--- config.mk ---
export PLATFORM = ihp-sg13g2
export DESIGN_NAME = wav_capture_ctrl
export DESIGN_NICKNAME = d
export VERILOG_FILES = /design/src/rtl/wav_tb_pkg.sv /design/src/rtl/wav_tap_hold.sv /design/src/rtl/wav_capture_ctrl.sv
export SDC_FILE = /design/constraint.sdc
export NUM_CORES = 1
export LEC_CHECK = 0
export BUFFER_PORTS_ARGS = -buffer_cell sg13g2_buf_2
export CORE_MARGIN = 25
export CORE_UTILIZATION = 56
export CTS_CLUSTER_SIZE = 4
export DETAILED_ROUTE_END_ITERATION = 8
export PLACE_DENSITY = 0.89
export SLEW_MARGIN = 40
export SYNTH_ARGS = -nofsm -noshare
export SYNTH_HDL_FRONTEND = slang
export SYNTH_HIERARCHICAL = 1
export SYNTH_SLANG_ARGS = --single-unit
--- constraint.sdc ---
create_clock -name clk -period 1.8 [get_ports clk]
set_input_delay 0.18 -clock clk [delete_from_list [all_inputs] [get_ports clk]]
set_output_delay 0.18 -clock clk [all_outputs]
set_load 0.01 [all_outputs]
--- src/rtl/wav_tb_pkg.sv ---
// rtl/wav_tb_pkg.sv - shared types and widths for the WAV capture sequencer
package wav_tb_pkg;

    typedef enum logic [2:0] {
        IDLE,
        ARM,
        RUN,
        PAD,
        FINISH,
        DONE,
        ERR
    } cap_state_t;

    localparam int FRAME_CNT_W = 32;

endpackage

--- src/rtl/wav_tap_hold.sv ---
// rtl/wav_tap_hold.sv - one-entry holding register for a single audio tap
module wav_tap_hold #(
    parameter int DATA_WIDTH = 16
) (
    input  logic                  clk,
    input  logic                  rst_n,
    input  logic                  en,
    input  logic                  flush,
    input  logic                  tvalid,
    input  logic [DATA_WIDTH-1:0] tdata,
    output logic                  tready,
    output logic                  held_valid,
    output logic [DATA_WIDTH-1:0] held_data,
    input  logic                  take
);

    // Ready comes only from the registered full flag, so a slot drained this
    // cycle cannot be refilled until the next one.
    assign tready = en & ~held_valid;

    // Capture on handshake, release when the sequencer takes the sample.
    always_ff @(posedge clk or negedge rst_n) begin
        if (!rst_n) begin
            held_valid <= 1'b0;
            held_data  <= '0;
        end else if (flush) begin
            held_valid <= 1'b0;
        end else if (tvalid && tready) begin
            held_valid <= 1'b1;
            held_data  <= tdata;
        end else if (take) begin
            held_valid <= 1'b0;
        end
    end

endmodule

--- src/rtl/wav_capture_ctrl.sv ---
// rtl/wav_capture_ctrl.sv - sequences a WAV writer and interleaves audio taps frame by frame
module wav_capture_ctrl
    import wav_tb_pkg::*;
#(
    parameter int NUM_CH      = 4,
    parameter int DATA_WIDTH  = 16,
    parameter int NUM_FRAMES  = 48000,
    parameter int ARM_TIMEOUT = 1024,
    parameter int FINISH_HOLD = 4
) (
    input  logic                         clk,
    input  logic                         rst_n,
    input  logic                         start,
    input  logic                         stop,
    input  logic [NUM_CH-1:0]            src_valid,
    input  logic [NUM_CH*DATA_WIDTH-1:0] src_data,
    output logic [NUM_CH-1:0]            src_ready,
    output logic                         wr_enable,
    output logic [DATA_WIDTH-1:0]        wr_data,
    output logic                         wr_valid,
    input  logic                         wr_ready,
    output logic                         wr_finish,
    output logic                         busy,
    output logic                         done,
    output logic                         err,
    output logic [FRAME_CNT_W-1:0]       frame_count
);

    localparam int PTR_W = (NUM_CH > 1) ? $clog2(NUM_CH) : 1;
    localparam int TMO_W = $clog2(ARM_TIMEOUT + 1);
    localparam int FH_W  = $clog2(FINISH_HOLD + 1);
    localparam logic [PTR_W-1:0]       LAST_PTR    = PTR_W'(NUM_CH - 1);
    localparam logic [FRAME_CNT_W-1:0] FRAME_LIMIT = FRAME_CNT_W'(NUM_FRAMES);

    cap_state_t            state;
    cap_state_t            state_next;
    logic [PTR_W-1:0]      ptr;
    logic [TMO_W-1:0]      tmo;
    logic [FH_W-1:0]       fin_cnt;
    logic                  stop_req;
    logic [NUM_CH-1:0]     full;
    logic [NUM_CH-1:0]     take;
    logic [DATA_WIDTH-1:0] hold_data [NUM_CH];
    logic                  hold_en;
    logic                  flush;
    logic                  xfer;
    logic                  reached;
    logic                  at_end;
    logic                  start_ok;

    assign reached  = (NUM_FRAMES != 0) && (frame_count == FRAME_LIMIT);
    // A frame boundary with an end condition stops before ch0 of the next frame goes out.
    assign at_end   = (ptr == '0) && (stop_req || reached);
    assign start_ok = start && ((state == IDLE) || (state == DONE) || (state == ERR));
    assign hold_en  = (state == RUN);
    assign flush    = (state == DONE);
    assign xfer     = wr_valid & wr_ready;

    for (genvar i = 0; i < NUM_CH; i++) begin : g_tap
        assign take[i] = xfer && (ptr == PTR_W'(i));
        wav_tap_hold #(
            .DATA_WIDTH(DATA_WIDTH)
        ) u_hold (
            .clk        (clk),
            .rst_n      (rst_n),
            .en         (hold_en),
            .flush      (flush),
            .tvalid     (src_valid[i]),
            .tdata      (src_data[i*DATA_WIDTH +: DATA_WIDTH]),
            .tready     (src_ready[i]),
            .held_valid (full[i]),
            .held_data  (hold_data[i]),
            .take       (take[i])
        );
    end

    // Sequencer state register.
    always_ff @(posedge clk or negedge rst_n) begin
        if (!rst_n) begin
            state <= IDLE;
        end else begin
            state <= state_next;
        end
    end

    // Sequencer transitions.
    always_comb begin
        state_next = state;
        case (state)
            IDLE:   if (start) state_next = ARM;
            ARM: begin
                if (stop || stop_req)               state_next = FINISH;
                else if (wr_ready)                  state_next = RUN;
                else if (tmo == TMO_W'(ARM_TIMEOUT)) state_next = ERR;
            end
            RUN: begin
                if (at_end)
                    state_next = FINISH;
                // A stop landing on the last transfer of a frame waits for the boundary instead of padding.
                else if (stop_req && !(xfer && (ptr == LAST_PTR)))
                    state_next = PAD;
            end
            PAD:    if (xfer && (ptr == LAST_PTR)) state_next = FINISH;
            FINISH: if (fin_cnt == FH_W'(FINISH_HOLD - 1)) state_next = DONE;
            DONE:   if (start) state_next = ARM;
            ERR:    if (start) state_next = ARM;
            default: state_next = IDLE;
        endcase
    end

    // Writer-facing outputs decoded from state and the current channel slot.
    always_comb begin
        wr_enable = 1'b0;
        wr_valid  = 1'b0;
        wr_data   = '0;
        wr_finish = 1'b0;
        busy      = 1'b0;
        case (state)
            ARM: begin
                wr_enable = 1'b1;
                busy      = 1'b1;
            end
            RUN: begin
                wr_enable = 1'b1;
                busy      = 1'b1;
                wr_valid  = full[ptr] & ~at_end;
                if (full[ptr]) wr_data = hold_data[ptr];
            end
            PAD: begin
                wr_enable = 1'b1;
                busy      = 1'b1;
                wr_valid  = 1'b1;
                if (full[ptr]) wr_data = hold_data[ptr];
            end
            FINISH: begin
                busy      = 1'b1;
                wr_finish = 1'b1;
            end
            default: ;
        endcase
    end

    // Channel pointer, frame counter, timers, stop latch and status flags.
    always_ff @(posedge clk or negedge rst_n) begin
        if (!rst_n) begin
            ptr         <= '0;
            frame_count <= '0;
            tmo         <= '0;
            fin_cnt     <= '0;
            stop_req    <= 1'b0;
            err         <= 1'b0;
            done        <= 1'b0;
        end else begin
            done    <= (state_next == DONE) && (state != DONE);
            tmo     <= (state == ARM) ? tmo + TMO_W'(1) : '0;
            fin_cnt <= (state == FINISH) ? fin_cnt + FH_W'(1) : '0;

            if ((state == ARM) || (state == RUN) || (state == PAD)) begin
                if (stop) stop_req <= 1'b1;
            end else begin
                stop_req <= 1'b0;
            end

            if (start_ok)
                err <= 1'b0;
            else if ((state == ARM) && (state_next == ERR))
                err <= 1'b1;

            if (start_ok) begin
                ptr         <= '0;
                frame_count <= '0;
            end else if (xfer) begin
                if (ptr == LAST_PTR) begin
                    ptr <= '0;
                    if (frame_count != '1) frame_count <= frame_count + FRAME_CNT_W'(1);
                end else begin
                    ptr <= ptr + PTR_W'(1);
                end
            end
        end
    end

endmodule

--- ihp-sg13g2_excerpts/config.mk ---
# From ihp-sg13g2/config.mk (excerpt)
# A value set with ?= is a default, which the design's own settings replace.
export DONT_USE_CELLS += \
sg13g2_lgcp_1 \
sg13g2_sighold \
sg13g2_slgcp_1 \
sg13g2_dfrbp_2
export IO_PLACER_V ?= Metal2
export IO_PLACER_H ?= Metal3
export MIN_ROUTING_LAYER    ?= Metal2
export MAX_ROUTING_LAYER    ?= Metal5
--- ihp-sg13g2_excerpts/tech.lef ---
# From ihp-sg13g2/lef/sg13g2_tech.lef (excerpt)
LAYER Metal2
  TYPE ROUTING ;
  DIRECTION VERTICAL ;
  PITCH 0.48 ;
  WIDTH 0.20 ;
END Metal2
LAYER Metal3
  TYPE ROUTING ;
  DIRECTION HORIZONTAL ;
  PITCH 0.42 ;
  WIDTH 0.20 ;
END Metal3
LAYER Metal4
  TYPE ROUTING ;
  DIRECTION VERTICAL ;
  PITCH 0.48 ;
  WIDTH 0.20 ;
END Metal4
LAYER Metal5
  TYPE ROUTING ;
  DIRECTION HORIZONTAL ;
  PITCH 0.42 ;
  WIDTH 0.20 ;
END Metal5
# From ihp-sg13g2/lef/sg13g2_stdcell.lef (excerpt)
SITE CoreSite
  CLASS CORE ;
  SIZE 0.48 BY 3.78 ;
END CoreSite
--- ihp-sg13g2_excerpts/setRC.tcl ---
# From ihp-sg13g2/setRC.tcl (excerpt)
# kohm/um and pF/um, for estimates until the routed wires are extracted.
set_layer_rc -layer Metal2 -resistance 2.53519E-03 -capacitance 1.69121E-04
set_layer_rc -layer Metal3 -resistance 1.54329E-03 -capacitance 1.82832E-04
set_layer_rc -layer Metal4 -resistance 6.31424E-04 -capacitance 1.66454E-04
set_layer_rc -layer Metal5 -resistance 6.84051E-04 -capacitance 8.57431E-05
set_wire_rc -signal -resistance 2.07259E-03 -capacitance 1.73072E-04
set_wire_rc -clock -resistance 2.48603E-03 -capacitance 1.44812E-04
--- ihp-sg13g2_excerpts/cells.lib ---
/* Parts of the Liberty data used for synthesis and timing (excerpt, values as in the source).
   Cells: for some kinds of gate, the type with the most total area after synthesis of the first
   run. It also covers part of the worst setup path after layout of the first run. Delay tables are
   given for some arcs of that path, cut to the rows and columns near its slews and loads. Of an
   arc's conditions, only those that set its delay on the path are kept. Other cells, attributes and
   tables are omitted. */
/* ihp-sg13g2/lib/sg13g2_stdcell_typ_1p20V_25C.lib */
library (sg13g2_stdcell_typ_1p20V_25C) {
  delay_model : table_lookup;
  capacitive_load_unit (1,pf);
  leakage_power_unit : "1pW";
  time_unit : "1ns";
  voltage_unit : "1V";
  input_threshold_pct_fall : 50;
  input_threshold_pct_rise : 50;
  nom_temperature : 25;
  nom_voltage : 1.2;
  output_threshold_pct_fall : 50;
  output_threshold_pct_rise : 50;
  slew_lower_threshold_pct_fall : 20;
  slew_lower_threshold_pct_rise : 20;
  slew_upper_threshold_pct_fall : 80;
  slew_upper_threshold_pct_rise : 80;
  operating_conditions (sg13g2_stdcell_typ_1p20V_25C) {
    process : 1;
    temperature : 25;
    voltage : 1.2;
  }
  lu_table_template (TIMING_DELAY_7x7ds1) {
    variable_1 : input_net_transition;
    variable_2 : total_output_net_capacitance;
  }
  cell (sg13g2_a21oi_1) {
    area : 9.072;
    cell_leakage_power : 114.477;
    pin (Y) {
      direction : "output";
      function : "!((A1*A2)+B1)";
      max_capacitance : 0.3;
    }
    pin (A1) {
      direction : "input";
      capacitance : 0.00301392;
      rise_capacitance : 0.00298592;
      fall_capacitance : 0.00304192;
    }
    pin (A2) {
      direction : "input";
      capacitance : 0.00304949;
      rise_capacitance : 0.00309582;
      fall_capacitance : 0.00300316;
    }
    pin (B1) {
      direction : "input";
      capacitance : 0.00287829;
      rise_capacitance : 0.0029488;
      fall_capacitance : 0.00280779;
    }
  }
  cell (sg13g2_buf_2) {
    area : 9.072;
    pin (X) {
      direction : "output";
      function : "A";
      max_capacitance : 0.6;
      timing () {
        related_pin : "A";
        timing_sense : positive_unate;
        timing_type : combinational;
        cell_rise (TIMING_DELAY_7x7ds1) {
          index_1 ("0.0186, 0.0966");
          index_2 ("0.0468, 0.078");
          values ( \
            "0.126202, 0.169967", \
            "0.164723, 0.20844" \
          );
        }
        cell_fall (TIMING_DELAY_7x7ds1) {
          index_1 ("0.0186, 0.0966");
          index_2 ("0.001, 0.0468");
          values ( \
            "0.0610477, 0.122568", \
            "0.0973287, 0.160149" \
          );
        }
      }
    }
    pin (A) {
      direction : "input";
      capacitance : 0.00261926;
      rise_capacitance : 0.002663;
      fall_capacitance : 0.00257552;
    }
  }
  cell (sg13g2_buf_4) {
    area : 14.5152;
    pin (X) {
      direction : "output";
      function : "A";
      max_capacitance : 1.2;
      timing () {
        related_pin : "A";
        timing_sense : positive_unate;
        timing_type : combinational;
        cell_rise (TIMING_DELAY_7x7ds1) {
          index_1 ("0.0966, 0.174, 0.3294");
          index_2 ("0.001, 0.0936");
          values ( \
            "0.112562, 0.189354", \
            "0.142069, 0.221334", \
            "0.186016, 0.270647" \
          );
        }
      }
    }
    pin (A) {
      direction : "input";
      capacitance : 0.00370215;
      rise_capacitance : 0.0038592;
      fall_capacitance : 0.00354511;
    }
  }
  cell (sg13g2_dfrbpq_1) {
    area : 48.9888;
    cell_leakage_power : 510.516;
    pin (Q) {
      direction : "output";
      function : "IQ";
      max_capacitance : 0.3;
      timing () {
        related_pin : "CLK";
        timing_sense : non_unate;
        timing_type : rising_edge;
        cell_rise (TIMING_DELAY_7x7ds1) {
          index_1 ("0.0186, 0.0966");
          index_2 ("0.0234, 0.039, 0.0648");
          values ( \
            "0.221556, 0.264872, 0.336742", \
            "0.259702, 0.303134, 0.374646" \
          );
        }
      }
    }
    pin (CLK) {
      direction : "input";
      capacitance : 0.00276968;
      rise_capacitance : 0.00296935;
      fall_capacitance : 0.00253673;
    }
    pin (D) {
      direction : "input";
      capacitance : 0.00141962;
      rise_capacitance : 0.00140953;
      fall_capacitance : 0.00142972;
    }
    pin (RESET_B) {
      direction : "input";
      capacitance : 0.00508666;
      rise_capacitance : 0.00509659;
      fall_capacitance : 0.00507838;
    }
    ff (IQ,IQN) {
      clear : "RESET_B'";
      clocked_on : "CLK";
      next_state : "D";
    }
  }
  cell (sg13g2_mux2_1) {
    area : 18.144;
    cell_leakage_power : 246.339;
    pin (X) {
      direction : "output";
      function : "(!S*A0)+(S*A1)";
      max_capacitance : 0.3;
    }
    pin (A0) {
      direction : "input";
      capacitance : 0.00278055;
      rise_capacitance : 0.00282301;
      fall_capacitance : 0.00273808;
    }
    pin (A1) {
      direction : "input";
      capacitance : 0.00288461;
      rise_capacitance : 0.0029269;
      fall_capacitance : 0.00284232;
    }
    pin (S) {
      direction : "input";
      capacitance : 0.00505031;
      rise_capacitance : 0.00509659;
      fall_capacitance : 0.00500403;
    }
  }
  cell (sg13g2_mux4_1) {
    area : 38.1024;
    pin (X) {
      direction : "output";
      function : "(A0*(!S0*!S1))+(A1*(S0*!S1))+(A2*(!S0*S1))+(A3*(S0*S1))";
      max_capacitance : 0.3;
      timing () {
        related_pin : "S0";
        timing_sense : negative_unate;
        timing_type : combinational;
        when : "(A2 * !A3 * S1)";
        cell_fall (TIMING_DELAY_7x7ds1) {
          index_1 ("0.0186, 0.0966, 0.174, 0.3294");
          index_2 ("0.001, 0.0234, 0.039");
          values ( \
            "0.194835, 0.275779, 0.316005", \
            "0.234428, 0.315231, 0.355565", \
            "0.259685, 0.3404, 0.380296", \
            "0.296848, 0.377372, 0.417106" \
          );
        }
      }
    }
    pin (A0) {
      direction : "input";
      capacitance : 0.0027824;
      rise_capacitance : 0.00282588;
      fall_capacitance : 0.00273892;
    }
    pin (A1) {
      direction : "input";
      capacitance : 0.00275974;
      rise_capacitance : 0.00280055;
      fall_capacitance : 0.00271894;
    }
    pin (A2) {
      direction : "input";
      capacitance : 0.00278105;
      rise_capacitance : 0.0028228;
      fall_capacitance : 0.0027393;
    }
    pin (A3) {
      direction : "input";
      capacitance : 0.00284281;
      rise_capacitance : 0.00288339;
      fall_capacitance : 0.00280222;
    }
    pin (S0) {
      direction : "input";
      capacitance : 0.00824878;
      rise_capacitance : 0.00983066;
      fall_capacitance : 0.0066669;
    }
    pin (S1) {
      direction : "input";
      capacitance : 0.00501805;
      rise_capacitance : 0.0050733;
      fall_capacitance : 0.0049628;
    }
  }
  cell (sg13g2_nor2_1) {
    area : 7.2576;
    cell_leakage_power : 82.9235;
    pin (Y) {
      direction : "output";
      function : "!(A+B)";
      max_capacitance : 0.3;
    }
    pin (A) {
      direction : "input";
      capacitance : 0.00304068;
      rise_capacitance : 0.00301218;
      fall_capacitance : 0.00306918;
    }
    pin (B) {
      direction : "input";
      capacitance : 0.00291906;
      rise_capacitance : 0.00299277;
      fall_capacitance : 0.00284534;
    }
  }
  cell (sg13g2_nor2b_1) {
    area : 9.072;
    pin (Y) {
      direction : "output";
      function : "!(A+!B_N)";
      max_capacitance : 0.3;
      timing () {
        related_pin : "B_N";
        timing_sense : positive_unate;
        timing_type : combinational;
        cell_fall (TIMING_DELAY_7x7ds1) {
          index_1 ("0.0186, 0.0966");
          index_2 ("0.001, 0.0234");
          values ( \
            "0.0589287, 0.112919", \
            "0.0923238, 0.147495" \
          );
        }
      }
    }
    pin (A) {
      direction : "input";
      capacitance : 0.00292348;
      rise_capacitance : 0.00299738;
      fall_capacitance : 0.00284958;
    }
    pin (B_N) {
      direction : "input";
      capacitance : 0.00226593;
      rise_capacitance : 0.00229613;
      fall_capacitance : 0.00223574;
    }
  }
}
### Yosys cells after proc, flatten, opt, wreduce, memory -nomap -nowiden

Cells that the tools add are included.

* output and inout bits: 58
* bits of input ports: 73
* flip-flop bits (word level): 122
* word-level logic and storage cells: 136

* add/sub/neg operators: 4
* eq/ne operators: 17
* muxes and demuxes: 45
* reductions and logical operators: 39
* bitwise gates (word level): 13
* order comparisons: 2

Operators by type and width (count)
* $mux 32: 4
* $mux 16: 4
* $add 32x1->32 const B: 1
* $bmux 16 s2: 1
* $eq 32x16->1 const B: 1
* $ne 32x32->1 const B: 1
* $mux 3: 9
* $mux 1: 20
* $eq 3x3->1 const B: 5
* $pmux 3 s5: 1
* $logic_and 1x1->1: 13
* $reduce_bool 3->1: 4
* $add 11x1->11 const B: 1
* $eq 11x11->1 const B: 1
* $mux 11: 1
* $eq 3x2->1 const B: 3
* $reduce_and 2->1: 4
* $reduce_bool 2->1: 4
* $and 1x1->1: 6
* $logic_or 1x1->1: 6
* $mux 2: 3
* $not 1->1: 6
* $reduce_or 3->1: 2
* $eq 2x2->1 const B: 2
* 17 further kinds: 17

### Depth between registers and ports, before layout

Gate-level depths: netlist of the first run.

* depth in word-level cells: 17
* mapped depth: 9
* depth with buffers taken out: 7

### Cells and area by module

The synthesis of the first run kept the hierarchy.

Modules (own cells, without submodules)
* wav_capture_ctrl: instances 1, sequential area each 2645.4 um^2, area an instance 6840.3 um^2, cells an instance 431
* wav_tap_hold: instances 4, sequential area each 832.8 um^2, area an instance 1264.6 um^2, cells an instance 41

### Least setup slack after synthesis of the first run

OpenSTA, ideal clock, no wires.

* kind: reg2reg
* start point: register frame_count[1]
* end point: register frame_count[24]
* setup time: 0.122 ns
* path buffers: 1
* cell stages (with the launch flop): 7
* required time: 1.678 ns
* arrival time: 1.286 ns
* path slack: 0.393 ns
* period minus slack after synthesis: 1.407 ns
* cells stage by stage: dfrbpq_1 > buf_8 > nand4_1 > nor3_2 > nand4_1 > nor4_2 > mux2_1

* longest elaborated chain between the ends: 9
* elaborated cells between the ends (all ways): 16
* those cells by class: 1 x add/sub; 2 x eq/ne; 5 x mux; 3 x bitwise; 5 x reduce/logical

RTL lines
* start, declared: line wav_capture_ctrl.sv:26 `output logic [FRAME_CNT_W-1:0] frame_count`
* start signal, assigned: line wav_capture_ctrl.sv:175 `if (frame_count != '1) frame_count <= frame_count + FRAME_CNT_W'(1);`
* branches (longest 9 deep; another with $add 32x1->32)

Several ways; the timed one is not identified. The select of a mux whose other input is x is not followed.
A chain may end at the register's enable or synchronous reset.

### Worst setup path after layout of the first run

* start point: register ptr[1]
* end point: output port wr_data[0]

* longest elaborated chain between the ends: 6
* elaborated cells between the ends (all ways): 8
* those cells by class: 7 x mux; 1 x bitwise

RTL lines
* start, declared: line wav_capture_ctrl.sv:37 `logic [PTR_W-1:0] ptr;`
* start signal, assigned: line wav_capture_ctrl.sv:177 `ptr <= ptr + PTR_W'(1);`
* $not 2->3 (implied by the code): line wav_capture_ctrl.sv:127, wav_capture_ctrl.sv:133
* $bmux 16 s2: line wav_capture_ctrl.sv:127, wav_capture_ctrl.sv:133
* $mux 16 (implied by the code) (2 in a row): line wav_capture_ctrl.sv:127, wav_capture_ctrl.sv:133
* $mux 16 (*): line wav_capture_ctrl.sv:127, wav_capture_ctrl.sv:133
* $mux 16 (*)
* end, declared: line wav_capture_ctrl.sv:19 `output logic [DATA_WIDTH-1:0] wr_data,`

Every way passes the cells marked *; elsewhere a longest branch is shown, timed or not. The select of a mux whose other input is x is not followed.

### Cells and area after synthesis of the first run, for the excerpt's cell types

Instances and area
* dfrbpq_1: count 122, area of all instances 5976.6 um^2
* mux2_1: count 58, area of all instances 1052.4 um^2
* mux4_1: count 17, area of all instances 647.7 um^2
* nor2_1: count 50, area of all instances 362.9 um^2
* a21oi_1: count 27, area of all instances 244.9 um^2
* nor2b_1: count 26, area of all instances 235.9 um^2
* buf_2: count 9, area of all instances 81.6 um^2
* other types (30): count 286, area of all instances 3296.7 um^2
* all cells: count 595, area of all instances 11898.8 um^2

### Cell delays on the worst setup path of the routed design of the first run

With extracted wires. A load is pins plus wire; the timer also models wire resistance, so a delay can differ from the table's value at that load.

* kind: reg2out
* launch clock arrival: 0.3617 ns

Arc by arc
* dfrbpq_1: timing arc CLK->Q, edge in and out rise->rise, input wire delay 0.0000 ns, slew at the input 0.0236 ns, load 0.0403 pF, cell delay 0.2707 ns
* buf_4: timing arc A->X, edge in and out rise->rise, input wire delay 0.0005 ns, slew at the input 0.1683 ns, load 0.0786 pF, cell delay 0.2048 ns
* buf_2: timing arc A->X, edge in and out rise->rise, input wire delay 0.0004 ns, slew at the input 0.0962 ns, load 0.0762 pF, cell delay 0.2051 ns
* mux4_1: timing arc S0->X, edge in and out rise->fall, input wire delay 0.0010 ns, slew at the input 0.1611 ns, load 0.0111 pF, cell delay 0.2917 ns
* nor2b_1: timing arc B_N->Y, edge in and out fall->fall, input wire delay 0.0002 ns, slew at the input 0.0630 ns, load 0.0079 pF, cell delay 0.0947 ns
* buf_2: timing arc A->X, edge in and out fall->fall, input wire delay 0.0001 ns, slew at the input 0.0597 ns, load 0.0141 pF, cell delay 0.0979 ns

* arrival time: 1.5290 ns
* required time: 1.6200 ns
* path slack: 0.0910 ns

==> results.ini, run 1 <==
[cts]
numCtsBuffers=49
clk_path_buf_depth=3
clock-sinks=122
root_buffer=buf_8
cts_tree=built
cts-htree-levels=5
clock_latency_ns=0.37
clkSlewWorstSetupHoldPaths_ns=0.02

[timing]
slew_viol_final=0
hold_viol=0
fmax_mhz=585.1
drv_fanout=1
fin_ws_ns=0.09095
setup_viol=0
fin_tns_setup_ns=0
fin_crit_sh=0.9495
grt_setup_unrepaired=false
skew_ns=0.009524
min_period_ns=1.709
tightest_slew_ns=0.3440
slew_headroom=0.8628

[synth]
syn-num-nets=668
synth_top_area_cell=dfrbpq_1
yosys_warnings=7
syn_area_sq_um=11900
ys.flop_type=dfrbpq_1
ys_types=37
netlist_top_cells_area=dfrbpq_1, mux2_1, mux4_1
yosysMostFrequentCell=dfrbpq_1
ys_top_cells_by_count=dfrbpq_1, mux2_1, nor2_1, a21oi_1, nor2b_1
yosysTopAreaCellShare=0.5023
syn_inst=595
yosysSeqAreaShare=0.5023
post_synth.cell_area_avg_sq_um=20.00
ys_ff_latch=122

[routing]
firstDrtPassIters=4
post_drt_wl_per_cell_um=35.06
vias=5644
drt_iter0_markers=447
drtAntennaViolNets=0
drc_errors=0
viasPerCell=6.727
wl_um=29410

[floorplanning]
die_h_um=195.8
core_area_sq_um=20820
die-area_sq_um=38320
fp-row-count=38
start_util=0.5715
ios=131
die_x_um=195.8
nWellTaps=0

[placed_design]
hpwlAfterDp_um=20340
placed_cell_area_sq_um=12970
dp_slack_ns=0.1327
gp_routability_congestion=0.5677
dp.cells=745
port_buffers=130

[layout]
diodes=0
n_fill_cell=800
area_growth_syn_to_layout_pct=27.58
finalInstanceArea_sq_um=15180
multi_input_area_sq_um=5300
layout.nets=908
seq_area_sq_um=5978
instances_no_fill=839
final_util=0.7291
drive_above_1_share=0.2789

[setup_path]
critPathMaxStageDelay_ns=0.29
reg2reg_setup_slack_ns=0.11
path_max_fanout=7
cp_num_buf_inv=3
slowest_stage=mux4_1
path_depth=5
crit_arrival_ns=1.53
end_kind=output port
cp-start-kind=flop
critPathRequiredTime_ns=1.62
crit_chain=buf_4 > buf_2 > mux4_1 > nor2b_1 > buf_2
rr_worst_depth=6
critical_path_class=flop to output port
cp_top_family=buffers and inverters
crit_path_frequent_cell=buf_2

[job]
maxCapViolCount=0

[power]
internal_power_mw=8.627
power_leakage_nw=493.6
seq_power_share=0.478
p_switching_mw=2.368
p_clk_frac=0.337
comb_power_share=0.185
powerDensity_nw_per_um2=724.3
swShare=0.2154
peakVddDrop_v=0.007984

[global_route]
antenna_found_initial=0
grt_max_degree=17
grt_overflow_total=0
grt_use_total=0.09878
grt_pass1_wl_um=43240
grt_pass1_vias=5657

[status]
status=finished, violations left
failed_checks=fanout limit

[min_path]
hold_path.class=input port to flop
min_path_cells=2

==> layout make-up <==
class                      instances  share of cell area
clock buffer                      49             0.09908
inverter                          17            0.006215
sequential                       122              0.3938
multi-input combinational        413              0.3491
timing repair buffer             232              0.1496
clock inverter                     6            0.002151
==> flip-flops by register name, summed over array words and instances, names as in the netlist <==
signal and flops:
done 1, err 1, fin_cnt 3, frame_count 32, g_tap.u_hold/held_data 64, g_tap.u_hold/held_valid 4
ptr 2, state 3, stop_req 1, tmo 11
==> metrics by stage <==
step | power [mW] | hold slack [ns]
2_1_floorplan | 6.577 | 0.2557
3_3_place_gp | 7.014 | 0.2654
3_5_place_dp | 7.134 | 0.2728
4_1_cts | 10.90 | 0.001310
5_1_grt | 11.35 | -0.002625
6_report | 11.00 | 0.01931
==> path summary, 6_finish.rpt <==
check,startpoint,end
setup / recovery,ptr[1]$_DFFE_PN0P_,wr_data[0]
min in group asynchronous,rst_n,frame_count[8]$_DFFE_PN0P_
hold / removal,src_data[12],g_tap[0].u_hold/held_data[12]$_DFFE_PN0P_
setup reg to reg,frame_count[1]$_DFFE_PN0P_,frame_count[9]$_DFFE_PN0P_
hold reg to reg,fin_cnt[0]$_DFF_PN0_,fin_cnt[0]$_DFF_PN0_
max in group asynchronous,rst_n,g_tap[3].u_hold/held_valid$_DFFE_PN0P_
==> layer usage <==
layer	part of all wire	vias to the layer above	GRT usage	wire length [um]
Metal1	-	2718	-	-
Metal2	0.54	2685	0.2630	15960
Metal3	0.41	241	0.1421	11970
Metal4	0.051	0	0.003878	1489
Metal5	0	-	0	0
==> power by group through the flow <==
stage               Sequential [mW]  Clock [mW]  Combinational [mW]
floorplan                      5.07           0                1.51
global placement               5.20           0                1.82
detailed placement             5.24           0                1.89
CTS                            5.23        3.70                1.96
global route                   5.32        3.85                2.18
finish                         5.25        3.71                2.03
==> cell usage in the layout (no fill, tap or decap), types with 2 or more instances in the layout <==
cell,instances
xor2_1,7
and3_1,4
or2_1,6
nor2_1,49
nor4_2,6
nand2b_1,9
a21o_1,2
nand2_1,16
and4_1,6
nor4_1,12
a21oi_1,27
and2_1,25
nand3b_1,11
nand4_1,20
o21ai_1,20
or4_1,2
dlygate4sd3_1,35
buf_8,33
nand3_1,19
mux2_2,24
nor3_1,19
nor2b_2,4
buf_16,16
inv_1,22
dfrbpq_1,121
nor2b_1,26
mux4_1,17
buf_2,141
or3_1,9
xnor2_1,8
nor2_2,2
buf_4,2
mux2_1,58
buf_1,54
==> cells by family (layout without fill, tap and decap cells) <==
| group | count (synthesis) | count (layout) | synth area share |
|---|---|---|---|
| simple gates | 249 | 249 | 0.2008 |
| buf+inv | 60 | 304 | 0.05657 |
| mux | 99 | 99 | 0.1831 |
| flops | 122 | 122 | 0.5023 |
| compound gates | 50 | 50 | 0.03888 |
| xor+xnor | 15 | 15 | 0.01830 |
==> what timing repair did <==
item	CTS	global route
pin swaps	1	2
setup buffers	2	2
hold buffers	24	11
resized for setup	4	8
hold endpoints to repair	24	11
setup endpoints to repair	12	39
No activity file was read; power rests on OpenSTA's default activity.
==> run 2, diff against run 1 <==
--- a/config.mk
+++ b/config.mk
@@ -10,6 +10,7 @@
 export CORE_UTILIZATION = 56
 export CTS_CLUSTER_SIZE = 4
 export DETAILED_ROUTE_END_ITERATION = 8
+export HOLD_SLACK_MARGIN = 0.1
 export PLACE_DENSITY = 0.89
 export SLEW_MARGIN = 40
 export SYNTH_ARGS = -nofsm -noshare
==> constraint.sdc (replaced) <==
create_clock -name clk -period 1.8 [get_ports clk]
set_input_delay 0.27 -clock clk [delete_from_list [all_inputs] [get_ports clk]]
set_output_delay 0.27 -clock clk [all_outputs]
set_load 0.01 [all_outputs]
==> results.ini, run 2 (synthesized netlist as in run 1, its figures left out) <==
[placed_design]
gp_routability_congestion=0.5819  ; +2.5%
port_buffers=130  ; unchanged
hpwlAfterDp_um=19920  ; -2.0%
dp_slack_ns=0.1662  ; +0.03347 ns

[setup_path]
end_kind=output port
critical_path_class=flop to output port
cp-start-kind=flop
slowest_stage=dfrbpq_1
path_max_fanout=5  ; -2
reg2reg_setup_slack_ns=0.15  ; +0.04 ns
crit_path_frequent_cell=buf_2
crit_arrival_ns=1.46  ; -0.07 ns
critPathMaxStageDelay_ns=0.23  ; -0.06 ns
critPathRequiredTime_ns=1.53  ; -0.09 ns
crit_chain=nor4_1 > nand4_1 > buf_2 > nor4_2 > a21o_1 > o21ai_1 > buf_2

[floorplanning]
die_x_um=195.8  ; unchanged
die_h_um=195.8  ; unchanged
die-area_sq_um=38320  ; unchanged
nWellTaps=0  ; unchanged
fp-row-count=38  ; unchanged
start_util=0.5715  ; unchanged
core_area_sq_um=20820  ; unchanged
ios=131  ; unchanged

[routing]
drc_errors=0  ; unchanged
firstDrtPassIters=5  ; +1
wl_metal3_um=12540  ; +4.8%
wl_metal2_um=17040  ; +6.8%
vias=6080  ; +7.7%
drtAntennaViolNets=0  ; unchanged
viasPerCell=6.980  ; +3.8%
wl_um=32450  ; +10%
top_layer=Metal4
dr_wl_metal4_um=2873  ; +93%
drt_iter0_markers=573  ; +28%
post_drt_wl_per_cell_um=37.25  ; +6.3%

[layout]
layout.nets=940  ; +3.5%
final_util=0.7533  ; +0.02422
largest_reg_flops=64  ; unchanged
area_growth_syn_to_layout_pct=31.82
drive_above_1_share=0.2732  ; -0.005654
largestRegisters=g_tap.u_hold/held_data x64, frame_count x32, tmo x11
final_cell_mix=buf_2, dfrbpq_1, buf_1, dlygate4sd3_1, mux2_1
n_fill_cell=733  ; -8.4%
top_register=g_tap.u_hold/held_data
diodes=0  ; unchanged
layout_commonest_cell=buf_2

[cts]
clock-sinks=122  ; unchanged
cts-htree-levels=5  ; unchanged
clk_path_buf_depth=3  ; unchanged
root_buffer=buf_8
cts_tree=built
numCtsBuffers=49  ; unchanged
clock_latency_ns=0.36  ; about the same
clkSlewWorstSetupHoldPaths_ns=0.02  ; about the same

[global_route]
grt_use_total=0.1066  ; +0.007807
grt_max_degree=17  ; unchanged
grt_pass1_wl_um=45930  ; +6.2%
grt_pass1_vias=5816  ; +2.8%
grt_overflow_total=0  ; unchanged
antenna_found_initial=0  ; unchanged

[timing]
fin_crit_sh=0.9615  ; +0.01202
fin_ws_ns=0.06931  ; -0.02163 ns
slew_headroom=0.8590  ; -0.003812
hold_viol=0  ; unchanged
tightest_slew_ns=0.3536  ; +0.009558 ns
min_period_ns=1.731  ; +0.02163 ns
slew_viol_final=0  ; unchanged
drv_fanout=1  ; unchanged
setup_viol=0  ; unchanged
fmax_mhz=577.8  ; -1.2%
skew_ns=0.006809  ; -0.002714 ns
hold_slack_ns=0.1239  ; +0.1046 ns
grt_setup_unrepaired=true

[power]
peakVddDrop_v=0.009739  ; +22%
power_leakage_nw=481.8  ; -2.4%
powerDensity_nw_per_um2=712.5  ; -1.6%

[status]
failed_checks=fanout limit
status=finished, violations left

[job]
maxCapViolCount=0  ; unchanged

[min_path]
hold_path.class=input port to flop

run 2: critical path, delay by kind of cell (launching register included):
family / cells / cell delay, ns
DFF: 1 / 0.23
AOI/OAI and AO/OA: 2 / 0.19
and+or+nand+nor: 3 / 0.46
buffers and inverters: 2 / 0.22
run 2: per-stage QoR:
step	power [mW]	cell area [sq um]	instances	setup TNS, ns
global route	11.52	15690	871	-0.04521
floorplan	6.577	11900	595	0
CTS	10.94	15430	853	0
global placement	6.997	12980	744	0
detailed placement	7.119	12980	744	0
finish	11.18	15690	871	0
run 2: worst paths after layout:
path                                        startpoint                                   endpoint  cells past startpoint
max                        frame_count[31]$_DFFE_PN0P_                                   wr_valid                      7
min                                       src_data[55]   g_tap[3].u_hold/held_data[7]$_DFFE_PN0P_                      2
min in group asynchronous                        rst_n  g_tap[0].u_hold/held_data[12]$_DFFE_PN0P_                      1
max in group asynchronous                        rst_n                           tmo[2]$_DFF_PN0_                      4
min reg2reg                       fin_cnt[0]$_DFF_PN0_                       fin_cnt[0]$_DFF_PN0_                      1
max reg2reg                         state[2]$_DFF_PN0_   g_tap[3].u_hold/held_data[2]$_DFFE_PN0P_                      6
run 2: power by group:
part           switching, mW  internal (mW)
sequential             0.424           4.86
combinational          0.947           1.18
clock                   1.13           2.64
total                   2.50           8.67
run 2: cell type report:
class,count,area [sq um],share of cell area
Timing Repair Buffer,264,2760,0.1759
Sequential cell,122,5984,0.3815
Multi-Input combinational cell,413,5311,0.3386
Inverter,17,94.35,0.006015
Clock inverter,6,32.66,0.002082
Clock buffer,49,1504,0.09589
run 2: what timing repair did:
item                       CTS  global route
hold buffers                52             8
hold endpoints to repair    52             8
pin swaps                    1             6
setup endpoints to repair   17            21
gates resized for setup      8            11
setup buffers                2            10
run 2: layer usage:
metal | track usage | vias to the layer above
Metal5 | 0 | -
Metal4 | 0.008896 | 0
Metal3 | 0.1456 | 390
Metal2 | 0.2889 | 2913
Metal1 | - | 2777
==> run 3, diff against run 2 <==
--- a/config.mk
+++ b/config.mk
@@ -7,11 +7,11 @@
 export LEC_CHECK = 0
 export BUFFER_PORTS_ARGS = -buffer_cell sg13g2_buf_2
 export CORE_MARGIN = 25
-export CORE_UTILIZATION = 56
+export CORE_UTILIZATION = 25
 export CTS_CLUSTER_SIZE = 4
 export DETAILED_ROUTE_END_ITERATION = 8
 export HOLD_SLACK_MARGIN = 0.1
-export PLACE_DENSITY = 0.89
+export PLACE_DENSITY = 0.49
 export SLEW_MARGIN = 40
 export SYNTH_ARGS = -nofsm -noshare
 export SYNTH_HDL_FRONTEND = slang
==> results.ini, run 3 (synthesized netlist as in run 1, its figures left out) <==
[floorplanning]
core_area_sq_um=46850  ; +120%
die-area_sq_um=71910  ; +88%
start_util=0.2540  ; -0.3175
die_x_um=268.2  ; +37%
ios=131  ; unchanged
nWellTaps=0  ; unchanged
fp-row-count=57  ; +50%
die_h_um=268.2  ; +37%

[setup_path]
critPathRequiredTime_ns=1.53  ; about the same
end_kind=output port
critical_path_class=flop to output port
cp-start-kind=flop
path_max_fanout=5  ; unchanged
crit_arrival_ns=1.52  ; +0.06 ns

[cts]
clkSlewWorstSetupHoldPaths_ns=0.03  ; about the same
clock-sinks=122  ; unchanged
clock_latency_ns=0.37  ; about the same
root_buffer=buf_8
clk_path_buf_depth=3  ; unchanged
numCtsBuffers=49  ; unchanged
cts_tree=built
cts-htree-levels=5  ; unchanged

[routing]
viasPerCell=6.004  ; -14%
drtAntennaViolNets=0  ; unchanged
post_drt_wl_per_cell_um=33.56  ; -9.9%
firstDrtPassIters=4  ; -1
drc_errors=0  ; unchanged
dr_wl_metal4_um=201  ; -93%
wl_um=30030  ; -7.4%
vias=5374  ; -12%
wl_metal3_um=14790  ; +18%
wl_metal2_um=15040  ; -12%
top_layer=Metal4
drt_iter0_markers=175  ; -69%

[placed_design]
hpwlAfterDp_um=22870  ; +15%
gp_routability_congestion=0.5362  ; -7.9%
dp_slack_ns=0.1649  ; -0.001288 ns
port_buffers=130  ; unchanged
placed_cell_area_sq_um=13150  ; +1.3%

[timing]
setup_viol=0  ; unchanged
fin_ws_ns=0.01433  ; -0.05498 ns
drv_fanout=1  ; unchanged
skew_ns=0.008654  ; +0.001845 ns
tightest_slew_ns=0.3305  ; -0.02307 ns
min_period_ns=1.786  ; +0.05498 ns
fin_crit_sh=0.9920  ; +0.03055
grt_setup_unrepaired=true
slew_viol_final=0  ; unchanged
fin_tns_setup_ns=0  ; unchanged
slew_headroom=0.8682  ; +0.009202
fmax_mhz=560.0  ; -3.1%
hold_viol=0  ; unchanged
hold_slack_ns=0.1667  ; +0.04280 ns

[layout]
layout.nets=964  ; +2.6%
drive_above_1_share=0.2872  ; +0.01390
diodes=0  ; unchanged
largest_reg_flops=64  ; unchanged
final_cell_mix=buf_2, dfrbpq_1, buf_1, dlygate4sd3_1, mux2_1
finalInstanceArea_sq_um=16040  ; +2.2%
area_growth_syn_to_layout_pct=34.77
largestRegisters=g_tap.u_hold/held_data x64, frame_count x32, tmo x11
final_util=0.3423  ; -0.4110
top_register=g_tap.u_hold/held_data
layout_commonest_cell=buf_2

[global_route]
grt_use_total=0.05504  ; -0.05154
grt_pass1_vias=5864  ; +0.83%
antenna_found_initial=0  ; unchanged
grt_overflow_total=0  ; unchanged
grt_max_degree=17  ; unchanged
grt_pass1_wl_um=44450  ; -3.2%

[power]
power_leakage_nw=2045  ; +320%
peakVddDrop_v=0.006273  ; -36%
powerDensity_nw_per_um2=687.5  ; -3.5%

[status]
failed_checks=fanout limit
status=finished, violations left

[job]
maxCapViolCount=0  ; unchanged

[min_path]
hold_path.class=input port to flop

[run 3: cell count changes in the layout (fill, tap and decap cells not counted), sizes merged]
cell / before / now
buf: 253 / 269
dlygate4sd3: 60 / 68
[run 3: cell type report]
| class | count | area, sq um |
|---|---|---|
| repair buffers | 288 | 3065 |
| fillers | 2984 | 30810 |
| multi-input cells | 413 | 5336 |
| clock inverters | 6 | 32.66 |
| inverters | 17 | 94.35 |
| clock buffers | 49 | 1504 |
| flip-flops and latches | 122 | 6004 |
[run 3: what timing repair did]
item | 4_1_cts | 5_1_grt
resized for setup | 17 | 18
hold buffers | 68 | 0
endpoints found under the setup margin | 12 | 10
pin swaps | 4 | 5
endpoints found under the hold margin | 68 | 0
setup buffers | 5 | 7
[run 3: worst max-delay path, cell delays in order (launching register included)]
cell and delay [ns]:
dfrbpq_1 0.17, buf_1 0.13, nor4_2 0.13, nand3_1 0.15, nor4_2 0.22, a21o_1 0.13, o21ai_1 0.10, buf_2 0.11
[run 3: per-stage QoR]
stage,power (mW),instances
after floorplan,6.577,595
after global placement,7.167,760
after detailed placement,7.175,760
after CTS,11.06,888
after global routing,11.49,895
final,11.03,895
[run 3: routing by layer]
metal,GRT usage,vias to the layer above
Metal3,0.09801,47
Metal1,-,2825
Metal5,0,-
Metal2,0.1244,2502
Metal4,0,0
[run 3: where the power goes]
part | switching (mW) | internal (mW) | total, mW
clock network | 1.12 | 2.64 | 3.76
logic | 0.804 | 1.24 | 2.04
registers | 0.367 | 4.86 | 5.22
total | 2.29 | 8.73 | 11.0
[run 3: final timing paths]
check,cells after the start,from,slack [ns],end
worst min-delay path,3,stop,0.17,stop_req$_DFFE_PN0P_
worst min register to register,1,fin_cnt[0]$_DFF_PN0_,0.27,fin_cnt[0]$_DFF_PN0_
worst max-delay path,7,frame_count[3]$_DFFE_PN0P_,0.01,wr_valid
min in group asynchronous,2,rst_n,0.34,g_tap[2].u_hold/held_valid$_DFFE_PN0P_
worst max register to register,6,state[2]$_DFF_PN0_,0.20,g_tap[3].u_hold/held_data[11]$_DFFE_PN0P_
max in group asynchronous,3,rst_n,1.07,g_tap[3].u_hold/held_data[12]$_DFFE_PN0P_
